<file path="src/rtl/axi_arb_pkg.sv">
// -----------------------------------------------------------------------------
// axi_arb_pkg
//   Shared types and helpers for the AXI4-Lite round-robin grant scheduler.
//   - arb_state_t : per-path arbitration state (idle / address phase / response phase)
//   - rr_pick     : round-robin selection returning a one-hot grant
//   - onehot_idx  : index of the set bit of a one-hot vector
//   Helpers operate on vectors sized for the largest supported master count
//   (MAX_MASTERS); callers zero-extend their narrower request vectors.
// -----------------------------------------------------------------------------
package axi_arb_pkg;

  localparam int unsigned MAX_MASTERS = 8;
  localparam int unsigned IDX_W       = 3;

  typedef enum logic [1:0] {
    ARB_IDLE = 2'd0,
    ARB_ADDR = 2'd1,
    ARB_RESP = 2'd2
  } arb_state_t;

  // First set request found searching upward from (last + 1) mod n, wrapping.
  // Only the lower n bits of req are considered. Returns all-zero if none set.
  function automatic logic [MAX_MASTERS-1:0] rr_pick(
    input logic [MAX_MASTERS-1:0] req,
    input logic [IDX_W-1:0]       last,
    input int unsigned            n
  );
    logic [MAX_MASTERS-1:0] pick;
    logic                   found;
    logic [IDX_W-1:0]       idx;
    int unsigned            pos;
    pick  = '0;
    found = 1'b0;
    for (int unsigned i = 1; i <= MAX_MASTERS; i++) begin
      // last < n and i <= n, so a single conditional subtract is a full modulo.
      pos = 32'(last) + i;
      if (pos >= n) begin
        pos = pos - n;
      end
      idx = IDX_W'(pos);
      if ((i <= n) && !found && req[idx]) begin
        pick[idx] = 1'b1;
        found     = 1'b1;
      end
    end
    return pick;
  endfunction

  // Index of the set bit of a one-hot vector (0 when the vector is empty).
  function automatic logic [IDX_W-1:0] onehot_idx(
    input logic [MAX_MASTERS-1:0] oh
  );
    logic [IDX_W-1:0] idx;
    idx = '0;
    for (int unsigned i = 0; i < MAX_MASTERS; i++) begin
      if (oh[i]) begin
        idx = IDX_W'(i);
      end
    end
    return idx;
  endfunction

endpackage

</file>
<file path="src/rtl/rr_arbiter_path.sv">
// -----------------------------------------------------------------------------
// rr_arbiter_path
//   One arbitration path (write or read) of the shared AXI4-Lite slave port.
//   Grants one requester per transaction, holds the grant from the address
//   handshake through the response handshake, and force-releases a grant that
//   has made no progress for TIMEOUT_CYCLES cycles.
//
// Ports
//   clk       in   rising-edge clock
//   rst_n     in   asynchronous active-low reset
//   req       in   [NUM_MASTERS] per-master request (sampled only while idle)
//   addr_hs   in   address-channel handshake on the shared port (AW or AR)
//   resp_hs   in   response-channel handshake on the shared port (B or R)
//   grant     out  [NUM_MASTERS] one-hot owner, all-zero while idle
//   timeout   out  1-cycle pulse coincident with a forced release
// -----------------------------------------------------------------------------
module rr_arbiter_path
  import axi_arb_pkg::*;
#(
  parameter int unsigned NUM_MASTERS    = 3,
  parameter int unsigned TIMEOUT_CYCLES = 256,
  parameter int unsigned CNT_WIDTH      = $clog2(TIMEOUT_CYCLES + 1)
) (
  input  logic                   clk,
  input  logic                   rst_n,
  input  logic [NUM_MASTERS-1:0] req,
  input  logic                   addr_hs,
  input  logic                   resp_hs,
  output logic [NUM_MASTERS-1:0] grant,
  output logic                   timeout
);

  localparam logic [CNT_WIDTH-1:0] CNT_LAST = CNT_WIDTH'(TIMEOUT_CYCLES - 1);
  localparam logic [IDX_W-1:0]     LAST_RST = IDX_W'(NUM_MASTERS - 1);

  arb_state_t             state_q,   state_d;
  logic [NUM_MASTERS-1:0] grant_q,   grant_d;
  logic [IDX_W-1:0]       last_q,    last_d;
  logic [CNT_WIDTH-1:0]   cnt_q,     cnt_d;
  logic                   timeout_q, timeout_d;

  logic [MAX_MASTERS-1:0] req_ext;
  logic [MAX_MASTERS-1:0] grant_ext;
  logic [MAX_MASTERS-1:0] pick_ext;
  logic [IDX_W-1:0]       owner_idx;
  logic                   expire;

  // Widen to the helper width; unused upper masters never request.
  always_comb begin
    req_ext                    = '0;
    req_ext[NUM_MASTERS-1:0]   = req;
    grant_ext                  = '0;
    grant_ext[NUM_MASTERS-1:0] = grant_q;
  end

  assign pick_ext  = rr_pick(req_ext, last_q, NUM_MASTERS);
  assign owner_idx = onehot_idx(grant_ext);

  // The cycle holding CNT_LAST is the TIMEOUT_CYCLES-th cycle without progress;
  // its edge is where the counter would reach TIMEOUT_CYCLES.
  assign expire = (cnt_q == CNT_LAST);

  always_comb begin
    state_d   = state_q;
    grant_d   = grant_q;
    last_d    = last_q;
    cnt_d     = cnt_q;
    timeout_d = 1'b0;

    unique case (state_q)
      ARB_IDLE: begin
        // Handshakes are ignored here; only a request starts a transaction.
        if (|req) begin
          grant_d = pick_ext[NUM_MASTERS-1:0];
          state_d = ARB_ADDR;
          cnt_d   = '0;
        end
      end

      ARB_ADDR: begin
        if (resp_hs) begin
          // Response with (or without) the address handshake: transaction over.
          // A lone response here is a protocol error but is treated as done.
          state_d = ARB_IDLE;
          grant_d = '0;
          last_d  = owner_idx;
          cnt_d   = '0;
        end else if (addr_hs) begin
          state_d = ARB_RESP;
          cnt_d   = '0;
        end else if (expire) begin
          state_d   = ARB_IDLE;
          grant_d   = '0;
          last_d    = owner_idx;
          cnt_d     = '0;
          timeout_d = 1'b1;
        end else begin
          cnt_d = cnt_q + CNT_WIDTH'(1);
        end
      end

      ARB_RESP: begin
        // Completion is checked first so a response on the expiry cycle wins.
        if (resp_hs) begin
          state_d = ARB_IDLE;
          grant_d = '0;
          last_d  = owner_idx;
          cnt_d   = '0;
        end else if (expire) begin
          state_d   = ARB_IDLE;
          grant_d   = '0;
          last_d    = owner_idx;
          cnt_d     = '0;
          timeout_d = 1'b1;
        end else begin
          cnt_d = cnt_q + CNT_WIDTH'(1);
        end
      end

      default: begin
        state_d = ARB_IDLE;
        grant_d = '0;
        cnt_d   = '0;
      end
    endcase
  end

  always_ff @(posedge clk or negedge rst_n) begin
    if (!rst_n) begin
      state_q   <= ARB_IDLE;
      grant_q   <= '0;
      last_q    <= LAST_RST;   // master 0 searched first after reset
      cnt_q     <= '0;
      timeout_q <= 1'b0;
    end else begin
      state_q   <= state_d;
      grant_q   <= grant_d;
      last_q    <= last_d;
      cnt_q     <= cnt_d;
      timeout_q <= timeout_d;
    end
  end

  assign grant   = grant_q;
  assign timeout = timeout_q;

endmodule

</file>
<file path="src/rtl/axi_lite_rr_scheduler.sv">
// -----------------------------------------------------------------------------
// axi_lite_rr_scheduler
//   Grant scheduler sharing one AXI4-Lite slave port between NUM_MASTERS
//   requesters. The write path (AW/W/B) and read path (AR/R) are arbitrated
//   independently; each grant vector steers the bus block's channel muxes.
//
// Ports
//   axi_aclk     in   clock, all logic rising-edge
//   axi_aresetn  in   asynchronous active-low reset
//   wr_req       in   [NUM_MASTERS] per-master AW valid
//   rd_req       in   [NUM_MASTERS] per-master AR valid
//   aw_hs, b_hs  in   write address / write response handshakes on shared port
//   ar_hs, r_hs  in   read address / read data handshakes on shared port
//   wr_grant     out  [NUM_MASTERS] one-hot write owner (0 when idle)
//   rd_grant     out  [NUM_MASTERS] one-hot read owner (0 when idle)
//   wr_busy      out  write path owned
//   rd_busy      out  read path owned
//   wr_timeout   out  1-cycle pulse on forced write release
//   rd_timeout   out  1-cycle pulse on forced read release
// -----------------------------------------------------------------------------
module axi_lite_rr_scheduler
  import axi_arb_pkg::*;
#(
  parameter int unsigned NUM_MASTERS    = 3,
  parameter int unsigned TIMEOUT_CYCLES = 256,
  parameter int unsigned CNT_WIDTH      = $clog2(TIMEOUT_CYCLES + 1)
) (
  input  logic                   axi_aclk,
  input  logic                   axi_aresetn,
  input  logic [NUM_MASTERS-1:0] wr_req,
  input  logic [NUM_MASTERS-1:0] rd_req,
  input  logic                   aw_hs,
  input  logic                   b_hs,
  input  logic                   ar_hs,
  input  logic                   r_hs,
  output logic [NUM_MASTERS-1:0] wr_grant,
  output logic [NUM_MASTERS-1:0] rd_grant,
  output logic                   wr_busy,
  output logic                   rd_busy,
  output logic                   wr_timeout,
  output logic                   rd_timeout
);

  localparam int unsigned NUM_PATHS = 2;   // index 0 = write, 1 = read

  logic [NUM_MASTERS-1:0] path_req     [NUM_PATHS];
  logic [NUM_MASTERS-1:0] path_grant   [NUM_PATHS];
  logic                   path_addr_hs [NUM_PATHS];
  logic                   path_resp_hs [NUM_PATHS];
  logic                   path_timeout [NUM_PATHS];

  assign path_req[0]     = wr_req;
  assign path_addr_hs[0] = aw_hs;
  assign path_resp_hs[0] = b_hs;
  assign path_req[1]     = rd_req;
  assign path_addr_hs[1] = ar_hs;
  assign path_resp_hs[1] = r_hs;

  genvar gi;
  generate
    for (gi = 0; gi < NUM_PATHS; gi++) begin : g_path
      rr_arbiter_path #(
        .NUM_MASTERS    (NUM_MASTERS),
        .TIMEOUT_CYCLES (TIMEOUT_CYCLES),
        .CNT_WIDTH      (CNT_WIDTH)
      ) u_path (
        .clk     (axi_aclk),
        .rst_n   (axi_aresetn),
        .req     (path_req[gi]),
        .addr_hs (path_addr_hs[gi]),
        .resp_hs (path_resp_hs[gi]),
        .grant   (path_grant[gi]),
        .timeout (path_timeout[gi])
      );
    end
  endgenerate

  assign wr_grant   = path_grant[0];
  assign rd_grant   = path_grant[1];
  assign wr_busy    = |path_grant[0];
  assign rd_busy    = |path_grant[1];
  assign wr_timeout = path_timeout[0];
  assign rd_timeout = path_timeout[1];

endmodule

</file>
<file path="config.mk">
export PLATFORM = asap7
export DESIGN_NAME = axi_lite_rr_scheduler
export DESIGN_NICKNAME = d
export VERILOG_FILES = /design/src/rtl/axi_arb_pkg.sv /design/src/rtl/rr_arbiter_path.sv /design/src/rtl/axi_lite_rr_scheduler.sv
export SDC_FILE = /design/constraint.sdc
export NUM_CORES = 1
export LEC_CHECK = 0
export BUFFER_PORTS_ARGS = -buffer_cell BUFx4_ASAP7_75t_R
export CORE_UTILIZATION = 45
export CORNER = WC
export CTS_CLUSTER_DIAMETER = 50
export DETAILED_ROUTE_END_ITERATION = 10
export GPL_ROUTABILITY_DRIVEN = 0
export HOLD_SLACK_MARGIN = 8.0
export PLACE_DENSITY = 0.65
export SKIP_CTS_REPAIR_TIMING = 1
export SYNTH_ARGS = -nofsm -noshare
export SYNTH_HDL_FRONTEND = slang
export SYNTH_SLANG_ARGS = --single-unit
</file>
<file path="constraint.sdc">
# times in ps, capacitances in fF
create_clock -name axi_aclk -period 565 [get_ports axi_aclk]
set_input_delay 113 -clock axi_aclk [delete_from_list [all_inputs] [get_ports axi_aclk]]
set_output_delay 113 -clock axi_aclk [all_outputs]
set_load 1 [all_outputs]
</file>
# Word-level counts from Yosys, hierarchy flattened
# Index checks and enable logic that the tools add are counted.
# W data, S select, Z words.
# word_totals
mem_count	0
output_inout_bits	10
ramBits	0
mem_bits_ro	0
latch_bits	0
in_bits	12
wordCells	182
ff_bits	36
# classes
n_addsub	14
n_bitwise	4
shifts	0
div	0
n_eq_ne	10
order_cmp	18
mul	0
reduce_logical	26
mux	100
# op_table
cell	count
$mux W3	30
$mux W9	10
$pmux W9 S3	2
$mux W1	26
$ge A4 B2 Y1 const B	6
$lt A3 B4 Y1 const B	6
$mux W2	12
$add A9 B1 Y9 const B	2
$bmux W1 S3	6
$demux W1 S3	6
$eq A9 B8 Y1 const B	2
$ge A3 B1 Y1 const B	6
$pmux W3 S3	2
$sub A3 B2 Y3 const B	6
$add A3 B2 Y4 const B	4
$or A3 B3 Y3	4
$pmux W2 S3	2
$pmux W3 S2	2
$reduce_or A3 Y1	4
$logic_and A1 B1 Y1	10
$add A3 B1 Y4 const B	2
$reduce_and A2 Y1	4
$ne A3 B3 Y1 const B	2
$eq A2 B1 Y1 const B	2
other kinds (6)	14

# Logic depth before layout (Yosys ltp)
# Gate-level depths: netlist of run 1.
# depth
word_depth	14
depth_mapped	6
depth_no_buf	5

# Hierarchy
# From an unflattened synthesis of run 1, not the netlist that was laid out.
# unflattened
hier_cells	221
hier_area_um2	30.414
# modules_own_cells
module	seq_area_each_um2	n_inst	area_per_inst_um2	cells_each
rr_arbiter_path at g_path[0].u_path	6.444	1	15.601	111
rr_arbiter_path at g_path[1].u_path	6.444	1	14.638	108
axi_lite_rr_scheduler	0.000	1	0.175	2

# Least setup slack after synthesis of run 1
# OpenSTA, ideal clock, no wires.
# synth_timing
path_type	flip-flop to flip-flop
startpoint	register g_path[0].u_path.cnt_q[0]
endpoint	register g_path[0].u_path.last_q[0]
setup_time_ps	34.6
slack_ps	134.9
path_stages_with_launch	7
path_buffers	1
synth_period_minus_slack_ps	430.1
t_arrival_ps	395.5
required_time_ps	530.4
cell_sequence	DFFASRHQNx1 OR4x1 BUFx2 OR3x2 NAND2x2 AND4x1 AO21x1
# synth_via
elab_chain_len	5
elab_cells_between_ends	6
classes_between	1 x eq/ne; 5 x mux
# synth_lines
element	line	source
start, declared	rr_arbiter_path.sv:39	logic [CNT_WIDTH-1:0] cnt_q, cnt_d;
start signal, assigned	rr_arbiter_path.sv:139	cnt_q <= cnt_d;
$eq A9 B8 Y1 (*)	rr_arbiter_path.sv:61	assign expire = (cnt_q == CNT_LAST);
$mux W3 (*)	-	
$mux W3 (2 in a row)	-	
$pmux W3 S2 (*)	-	
end signal, assigned	rr_arbiter_path.sv:138	last_q <= last_d;
end, declared	rr_arbiter_path.sv:38	logic [IDX_W-1:0] last_q, last_d;
# Every way passes the cells marked *; elsewhere a longest branch is shown, timed or not. The select of a mux whose other input is x is not followed.
# A chain may end at the register's enable or synchronous reset.

# Worst setup path after layout of run 1
# Ends and elaborated chain as after synthesis.

==> results.md, run 1 <==
* Top cells by area, synth: DFFASRHQNx1 43%, AO21x1 6.4%, INVx1 6.3%
* Die width at 10.16 um
* Status: completed
* Syn Inst Count at 225
* Gr busiest metal: M2
* Fin worst setup slack at 110.2 ps
* Die area at 103.1 um2
* Hold slack at 47.42 ps
* Final setup vio count at 0
* WS Path Type: reg2reg
* Total wire length at 510 um
* Total iterations of the first detailed-routing run at 3
* Largest net degree at the start of global routing at 35
* Maximum vdd ir drop at 1.618 mV
* Layout area overhead at 17.49%
* CTS tree: done
* P per Cell Area at 5500 nW/um2
* RSZ-0062 raised after global routing: false
* First-pass GRT wire length at 845 um
* M2 Track Usage GR at between 10% and 20%
* Post-synthesis cell area at ~30 um2
* Ys Warns at 1
* CTS clk-pin slew, worst paths at between 50 and 60 ps
* Setup slack at placement at 121.1 ps
* Arrival time worst endpoint at slightly above 500 ps
* Via count at about 2200
* Grt ovf at 0
* Clock Sinks at 34
* Setup crit end kind: flop
* Register bit total from synthesis at 34
* I/O Buffers at 21
* Count of unique library cells instantiated by Yosys at 36
* M3 usage at 13.28%
* Hold WC Path Type: in2async
* Setup TNS Final at 0 ps
* Fin. Hold Viols at 0
* Synth Area per Inst at 0.1330 um2
* Vias per inst at 6.597
* ANT cells at 0
* Post-route DRC at 0
* Relative slew slack at between 50% and 60%
* Routed Antenna Nets at 0
* Post-synthesis sequential area ratio at a little over two fifths
* Initial Util at 47.20%
* Clock buffer depth at 2
* Fin crit share at 80.49%
* CTS H-tree lvls at 2
* Clock Tree Root: BUFx2
* Die H at between 10 and 15 um
* Critical path launch point type: flop
* Skew final at 7.132 ps
* Asr flop ratio synth at 100.0%
* Skew-Pair Late Insertion Delay at 77 ps
* Leading area contributor after synthesis: DFFASRHQNx1
* Fin crit period at 454.8 ps
* Fraction of layout cells with a size suffix above 1 at roughly a quarter
* Num ports at 22
* Final nets at 288
* Layout fillers at 373
* Core area at 63.42 um2
* Hpwl dp at approximately 380 um
* Worst path required time at slightly above 600 ps
* Worst-Margin Slew at between 100 and 150 ps
* DRT iter0 DRCs at 40
* Crit Path Max Fanout at 7
* Ys flop type: DFFASRHQNx1
* Vias in the first global route at ~2000
* Slew Viols, Final at 0
* Fmax achieved at 2.199 GHz
* P_leak at 346.8 nW
* M4 track demand over resource at 2.015%
* CTS buffer count at 5
* Wire per inst at roughly 1.5 um
* Std-Cell Rows at 29
* Top cell type's share of synthesized area at 43.06%
* Max-Cap Viols at 0
* All-Layer GR Usage at roughly 6.4%
-- registers in the layout (all words and copies together) (netlist names) --
name / cells
g_path.u_path.cnt_q: 18
g_path.u_path.grant: 6
g_path.u_path.last_q: 4
g_path.u_path.state_q: 4
g_path.u_path.timeout: 2
-- final cells by class --
type | count | area [um2] | area share, %
multi-input combinational | 137 | 14.26 | 40.55
tap | 58 | 1.691 | 4.809
tie | 34 | 1.487 | 4.229
inverter | 43 | 1.881 | 5.348
timing repair buffer | 21 | 2.143 | 6.095
sequential | 34 | 12.89 | 36.65
clock buffer | 8 | 0.8165 | 2.322
-- worst max-delay path: stages (launching register included) --
cell and delay (ps):
DFFASRHQNx1 126, OR4x1 97, OR3x2 86, NAND2x2 41
AND4x1 51, AO21x1 25
-- metal layers --
layer / routed length, um / part of all wire (%) / vias up
M1: - / - / 851
M3: 260 / 51 / 98
M2: 194 / 38 / 1244
M6: 0 / 0 / 0
M7: 0 / 0 / -
M5: 14 / 2.7 / 0
M4: 41 / 8.0 / 17
-- final timing paths --
check | depth (start not counted) | endpoint | slack [ps] | from
setup / recovery | 5 | g_path[0].u_path.last_q[0]$_DFFE_PN0P_ | 110 | g_path[0].u_path.cnt_q[0]$_DFFE_PN0P_
hold / removal | 1 | g_path[1].u_path.last_q[0]$_DFFE_PN0P_ | 47 | axi_aresetn
setup reg to reg | 5 | g_path[0].u_path.last_q[0]$_DFFE_PN0P_ | 110 | g_path[0].u_path.cnt_q[0]$_DFFE_PN0P_
hold reg to reg | 1 | g_path[0].u_path.cnt_q[7]$_DFFE_PN0P_ | 86 | g_path[0].u_path.cnt_q[7]$_DFFE_PN0P_
max in group asynchronous | 1 | g_path[0].u_path.last_q[1]$_DFFE_PN1P_ | 439 | axi_aresetn
min in group axi_aclk | 3 | g_path[0].u_path.state_q[1]$_DFFE_PN0P_ | 84 | b_hs
-- synthesized netlist by cell type, types with 6 or more instances --
cell,number
OA21x2,12
AND4x1,6
AO21x1,22
AND3x1,10
OR4x1,6
BUFx2,7
INVx1,43
OA211x2,8
AND2x2,6
AOI21x1,6
OR3x1,7
OAI21x1,12
NOR2x1,11
DFFASRHQNx1,34
-- report_power, final --
group / leakage [nW] / switching [mW] / total (mW) / internal (mW)
Sequential: 67.0 / 0.0156 / 0.0701 / 0.0544
Combinational: 267 / 0.0391 / 0.0859 / 0.0465
Clock: 13.2 / 0.0186 / 0.0374 / 0.0188
-- per-stage QoR --
stage / instances / power (mW) / util [%] / cell area [um2]
global placement: 327 / 0.1569 / 54.16 / 34.35
CTS: 335 / 0.1944 / 55.45 / 35.17
floorplan: 258 / 0.1397 / - / 31.38
finish: 335 / 0.1934 / 55.45 / 35.17
global route: 335 / 0.2018 / 55.45 / 35.17
detailed placement: 327 / 0.1572 / 54.16 / 34.35
-- cells by family (layout without fill, tap and decap cells) --
| logic type | after synthesis | after routing | synth area share, % |
|---|---|---|---|
| flip-flops | 34 | 34 | 43.06 |
| XOR/XNOR | 1 | 1 | 0.5358 |
| other | 1 | 34 | 0.1461 |
| AO/OA/AOI/OAI | 74 | 74 | 27.37 |
| AND/OR/NAND/NOR | 62 | 62 | 19.73 |
| buffers and inverters | 53 | 72 | 9.157 |
-- cell usage in the layout (no fill, tap or decap), types with 3 or more instances in the layout --
cell type     n
BUFx2         6
BUFx4        21
AOI21x1       6
AO221x1       3
AND3x1       10
NOR2x1       11
AO32x1        3
AND2x2        6
DFFASRHQNx1  34
OR4x1         6
OR3x1         7
TIEHIx1      34
OAI21x1      12
AO21x1       22
OA211x2       8
AO22x1        3
OA21x2       12
NAND2x1       5
INVx1        43
AND4x1        6
(Power assumes the default switching activity.)
==> run 2: changes to the inputs <==
Settings changed: PLACE_DENSITY 0.65 to 0.68.
Clock period 565 ps to 380 ps, I/O delays scaled along.
==> results.md, run 2 (synthesis gave the netlist of run 1 again) <==
* Final setup vio count at 0 (unchanged)
* Clock Sinks at 34 (unchanged)
* M2 Track Usage GR at 14.41% (was 13.48%)
* Via count at 2377 (was 2210)
* Largest register FFs at 18 (unchanged)
* Hpwl dp at 413.9 um (was 379.2 um)
* Routed Antenna Nets at 0 (unchanged)
* Gr busiest metal: M3 (was M2)
* Skew final at 7.194 ps (was 7.132 ps)
* I/O Buffers at 21 (unchanged)
* Largest reg by FF count: g_path.u_path.cnt_q (unchanged)
* RSZ-0062 raised after global routing: true (was false)
* Fin. Hold Viols at 0 (unchanged)
* Final nets at 338 (was 288)
* Clock power share at 17.8% (was 19.3%)
* Std-Cell Rows at 29 (unchanged)
* Hold WC Path Type: in2async (unchanged)
* Layout fillers at 372 (was 373)
* WS Path Type: reg2reg (unchanged)
* CTS clk-pin slew, worst paths at 51 ps (was 50 ps)
* Slew Viols, Final at 0 (unchanged)
* Die H at 10.16 um (unchanged)
* R2R depth at 5 (unchanged)
* Clock buffer depth at 2 (unchanged)
* Critical-path top delay cell: DFFASRHQNx1 (unchanged)
* ANT cells at 0 (unchanged)
* Fraction of layout cells with a size suffix above 1 at 36.09% (was 24.55%)
* P per Cell Area at 7991 nW/um2 (was 5500 nW/um2)
* M4 track demand over resource at 2.216% (was 2.015%)
* Most frequent cells in the layout: 47 x BUFx2, 43 x INVx1, 34 x DFFASRHQNx1, 34 x TIEHIx1, 22 x AO21x1 (was 43 x INVx1, 34 x DFFASRHQNx1, 34 x TIEHIx1, 22 x AO21x1, 21 x BUFx4)
* Grt ovf at 0 (unchanged)
* Placed cells at 366 (was 327)
* Setup crit end kind: flop (unchanged)
* M3 usage at 14.43% (was 13.28%)
* Arrival time worst endpoint at 460 ps (was 506 ps)
* Max-Cap Viols at 0 (unchanged)
* DRT iter0 DRCs at 51 (was 40)
* Combinational power share at 51.9% (was 44.4%)
* Post-Layout Cell Count at 385 (was 335)
* Skew-Pair Late Insertion Delay at 77 ps (about the same)
* Switching Share at 37.14% (was 37.91%)
* CTS H-tree lvls at 2 (unchanged)
* Status: completed (unchanged)
* R2R Path Start: g_path[1].u_path.cnt_q[1]$_DFFE_PN0P_ (was g_path[0].u_path.cnt_q[0]$_DFFE_PN0P_)
* Largest net degree at the start of global routing at 35 (unchanged)
* Area post-placement at 37.19 um2 (was 34.35 um2)
* Die area at 103.1 um2 (unchanged)
* Worst R2R Setup Slack at 0.3 ps (was 110 ps)
* Total iterations of the first detailed-routing run at 4 (was 3)
* Crit Path Max Fanout at 5 (was 7)
* P_leak at 421.0 nW (was 346.8 nW)
* Die width at 10.16 um (unchanged)
* Layout area overhead at 30.20% (was 17.49%)
* Core area at 63.42 um2 (unchanged)
* Worst path required time at 460 ps (was 617 ps)
* P_sw at 0.1157 mW (was 0.07332 mW)
* FF-to-FF End: g_path[1].u_path.cnt_q[5]$_DFFE_PN0P_ (was g_path[0].u_path.last_q[0]$_DFFE_PN0P_)
* Sequential power share at 30.3% (was 36.3%)
* Total wire length at 544 um (was 510 um)
* Internal power at 0.1953 mW (was 0.1197 mW)
* CTS buffer count at 5 (unchanged)
* Worst path top cell family by delay: compound AO/OA/AOI/OAI gates (was simple AND/OR/NAND/NOR gates)
* First-pass GRT wire length at 901 um (was 845 um)
* Max incr delay on CP at 101 ps (was 126 ps)
* Wire per inst at 1.413 um (was 1.522 um)
* Critical path buffers and inverters at 0 (unchanged)
* Vias in the first global route at 2138 (was 2008)
* Fmax achieved at 2.634 GHz (was 2.199 GHz)
* Clock Tree Root: BUFx2 (unchanged)
* Fin util at 61.45% (was 55.45%)
* All-Layer GR Usage at 6.795% (was 6.379%)
* Critical path launch point type: flop (unchanged)
* Worst Setup SP: g_path[1].u_path.cnt_q[1]$_DFFE_PN0P_ (was g_path[0].u_path.cnt_q[0]$_DFFE_PN0P_)
* Relative slew slack at 60.38% (was 55.74%)
* Initial Util at 47.20% (unchanged)
* Fin crit share at 99.93% (was 80.49%)
* Num ports at 22 (unchanged)
* Fin crit period at 379.7 ps (was 454.8 ps)
* CTS tree: done (unchanged)
* Post-route cell area at 38.97 um2 (was 35.17 um2)
* CP Cell Sequence: OR4x2, OR3x1, OA211x2, AO21x1, AO22x2 (was OR4x1, OR3x2, NAND2x2, AND4x1, AO21x1)
* Worst-Margin Slew at 126.8 ps (was 141.6 ps)
* Post-route DRC at 0 (unchanged)
* Commonest non-fill, non-tap cell in the layout: BUFx2 (was INVx1)
* Vias per inst at 6.174 (was 6.597)
* Total power draw at 0.3114 mW (was 0.1934 mW)
* Maximum vdd ir drop at 2.437 mV (was 1.618 mV)
run 2: per-layer routing:
| metal | vias to the layer above | wire length (um) |
|---|---|---|
| M3 | 100 | 279 |
| M1 | 954 | - |
| M4 | 16 | 43 |
| M5 | 0 | 12 |
| M6 | 0 | 0 |
| M2 | 1307 | 208 |
| M7 | - | 0 |
run 2: how the worst max path moves through the flow:
stage | slack, ps | depth (start not counted) | to
after floorplan | -44 | 6 | g_path[0].u_path.last_q[0]$_DFFE_PN0P_
after global placement | 3 | 5 | g_path[1].u_path.cnt_q[5]$_DFFE_PN0P_
after detailed placement | -2 | 5 | g_path[1].u_path.cnt_q[5]$_DFFE_PN0P_
after CTS | -9 | 5 | g_path[1].u_path.cnt_q[5]$_DFFE_PN0P_
after global routing | -8 | 5 | g_path[1].u_path.cnt_q[5]$_DFFE_PN0P_
final | 0.3 | 5 | g_path[1].u_path.cnt_q[5]$_DFFE_PN0P_
run 2: worst register-to-register path: cells and delay by family (launching register included):
kind	cells	stage delay [ps]
compound gates	3	147
simple gates	2	135
flops	1	101
run 2: power groups by stage:
stage | combinational (mW) | clock, mW | sequential (mW)
final | 0.162 | 0.0555 | 0.0944
after global routing | 0.170 | 0.0595 | 0.0958
after CTS | 0.150 | 0.0566 | 0.0966
after detailed placement | 0.150 | 0 | 0.0988
after global placement | 0.150 | 0 | 0.0984
after floorplan | 0.109 | 0 | 0.0985
run 2: through the flow:
| stage | TNS [ps] | setup slack (ps) | hold WS, ps |
|---|---|---|---|
| after detailed placement | -1.942 | -1.942 | 85.51 |
| after floorplan | -320.0 | -43.77 | 33.16 |
| final | 0 | 0.2797 | 32.89 |
| after CTS | -37.25 | -8.718 | 9.515 |
| after global routing | -17.70 | -7.720 | 28.56 |
| after global placement | 0 | 2.940 | 84.98 |
run 2: cell type report:
class / count / area (um2) / share of cell area, %
multi-input combinational: 138 / 14.38 / 36.89
sequential: 34 / 12.89 / 33.07
timing repair buffer: 70 / 5.817 / 14.93
inverter: 43 / 1.881 / 4.826
tap: 58 / 1.691 / 4.340
tie: 34 / 1.487 / 3.816
clock buffer: 7 / 0.7436 / 1.908
clock inverter: 1 / 0.08748 / 0.2245
==> run 3: changes to the inputs <==
Settings changed: PLACE_DENSITY 0.68 to 0.65.
Clock period 380 ps to 385 ps, I/O delays scaled along.
==> results.md, run 3 (synthesis gave the netlist of run 1 again) <==
* Fin crit share at 98.81% (was 99.93%)
* Status: completed (unchanged)
* Die width at 10.16 um (unchanged)
* Die H at 10.16 um (unchanged)
* Largest reg by FF count: g_path.u_path.cnt_q (unchanged)
* Setup TNS Final at 0 ps (unchanged)
* Maximum vdd ir drop at 2.148 mV (was 2.437 mV)
* Total iterations of the first detailed-routing run at 3 (was 4)
* Clock Sinks at 34 (unchanged)
* CTS buffer count at 5 (unchanged)
* CP Cell Sequence: OR4x2, OR3x1, OA211x2, AO21x1, AO22x2 (unchanged)
* Fin. Hold Viols at 0 (unchanged)
* Worst-Margin Slew at 125.8 ps (was 126.8 ps)
* Routed Antenna Nets at 0 (unchanged)
* Wire per inst at 1.423 um (was 1.413 um)
* Final nets at 334 (was 338)
* Critical path launch point type: flop (unchanged)
* Max-Cap Viols at 0 (unchanged)
* P per Cell Area at 7903 nW/um2 (was 7991 nW/um2)
* Largest net degree at the start of global routing at 35 (unchanged)
* First-pass GRT wire length at 914 um (was 901 um)
* Die area at 103.1 um2 (unchanged)
* Fin crit period at 380.4 ps (was 379.7 ps)
* WS Path Type: reg2reg (unchanged)
* Clock buffer depth at 2 (unchanged)
* Largest register FFs at 18 (unchanged)
* Fin util at 60.87% (was 61.45%)
* Worst path required time at 466 ps (was 460 ps)
* Grt ovf at 0 (unchanged)
* Relative slew slack at 60.69% (was 60.38%)
* Fraction of layout cells with a size suffix above 1 at 35.29% (was 36.09%)
* Skew final at 8.001 ps (was 7.194 ps)
* Layout fillers at 364 (was 372)
* Vias per inst at 6.176 (was 6.174)
* Via count at 2353 (was 2377)
* All-Layer GR Usage at 6.865% (was 6.795%)
* Fmax achieved at 2.629 GHz (was 2.634 GHz)
* DRT iter0 DRCs at 35 (was 51)
* Max incr delay on CP at 102 ps (was 101 ps)
* Final setup vio count at 0 (unchanged)
* Post-route DRC at 0 (unchanged)
* Commonest non-fill, non-tap cell in the layout: BUFx2 (unchanged)
* CTS H-tree lvls at 2 (unchanged)
* Skew-Pair Late Insertion Delay at 78 ps (was 77 ps)
* ANT cells at 0 (unchanged)
* Std-Cell Rows at 29 (unchanged)
* Most frequent cells in the layout: 48 x BUFx2, 43 x INVx1, 34 x DFFASRHQNx1, 34 x TIEHIx1, 22 x AO21x1 (was 47 x BUFx2, 43 x INVx1, 34 x DFFASRHQNx1, 34 x TIEHIx1, 22 x AO21x1)
* Critical path buffers and inverters at 0 (unchanged)
* Worst path top cell family by delay: compound AO/OA/AOI/OAI gates (unchanged)
* CTS clk-pin slew, worst paths at 51 ps (about the same)
* Total wire length at 542 um (was 544 um)
* CTS tree: done (unchanged)
* Num ports at 22 (unchanged)
* Core area at 63.42 um2 (unchanged)
* Arrival time worst endpoint at 462 ps (was 460 ps)
* Vias in the first global route at 2210 (was 2138)
* RSZ-0062 raised after global routing: true (unchanged)
* Layout area overhead at 28.98% (was 30.20%)
* Slew Viols, Final at 0 (unchanged)
* Critical-path top delay cell: DFFASRHQNx1 (unchanged)
* Total power draw at 0.3051 mW (was 0.3114 mW)
* P_leak at 412.0 nW (was 421.0 nW)
* I/O Buffers at 21 (unchanged)
* Clock Tree Root: BUFx2 (unchanged)
* Crit Path Max Fanout at 5 (unchanged)
* Post-Layout Cell Count at 381 (was 385)
* Setup crit end kind: flop (unchanged)
* Initial Util at 47.20% (unchanged)
* Hold WC Path Type: in2async (unchanged)
* Hold slack at 33.56 ps (was 32.89 ps)
* Hpwl dp at 415.6 um (was 413.9 um)
* Placed cells at 366 (unchanged)
==> run 3: cell types whose count changed in the layout (fill, tap and decap cells not counted), sizes merged <==
cell	delta
BUF	-4
==> run 3: path summary, 6_finish.rpt <==
check,start,cells past startpoint,slack (ps),endpoint
setup / recovery,g_path[1].u_path.cnt_q[1]$_DFFE_PN0P_,5,5,g_path[1].u_path.cnt_q[5]$_DFFE_PN0P_
hold / removal,axi_aresetn,2,34,g_path[1].u_path.last_q[0]$_DFFE_PN0P_
setup reg to reg,g_path[1].u_path.cnt_q[1]$_DFFE_PN0P_,5,5,g_path[1].u_path.cnt_q[5]$_DFFE_PN0P_
hold reg to reg,g_path[0].u_path.cnt_q[8]$_DFFE_PN0P_,1,84,g_path[0].u_path.cnt_q[8]$_DFFE_PN0P_
max in group asynchronous,axi_aresetn,2,275,g_path[0].u_path.last_q[1]$_DFFE_PN1P_
min in group axi_aclk,b_hs,3,47,g_path[0].u_path.state_q[1]$_DFFE_PN0P_
==> run 3: area by class of cell <==
| class | count | area (um2) | area share, % |
|---|---|---|---|
| multi-input combinational | 138 | 14.38 | 37.24 |
| timing repair buffer | 66 | 5.453 | 14.12 |
| clock buffer | 7 | 0.7436 | 1.926 |
| sequential | 34 | 12.89 | 33.38 |
| clock inverter | 1 | 0.08748 | 0.2266 |
| tap | 58 | 1.691 | 4.381 |
| inverter | 43 | 1.881 | 4.872 |
| tie | 34 | 1.487 | 3.852 |
==> run 3: metrics by stage <==
stage | area (um2) | worst slack (ps)
6_report | 38.61 | 4.579
5_1_grt | 38.61 | -2.054
4_1_cts | 38.02 | 3.170
3_5_place_dp | 37.19 | 4.410
3_3_place_gp | 37.19 | 8.331
2_1_floorplan | 31.39 | -38.77
==> run 3: power by group <==
part / internal (mW) / switching (mW) / total, mW
sequential: 0.0798 / 0.0148 / 0.0946
combinational: 0.0845 / 0.0704 / 0.155
clock: 0.0268 / 0.0285 / 0.0553
total: 0.191 / 0.114 / 0.305
==> run 3: routing by layer <==
layer	global-route usage [%]	vias up	routed length, um	share of wire [%]
M7	0	-	0	0
M6	0	0	0	0
M5	2.099	0	14	2.6
M4	2.216	18	37	6.8
M3	14.74	88	285	53
M2	14.30	1301	204	38
M1	-	946	-	-
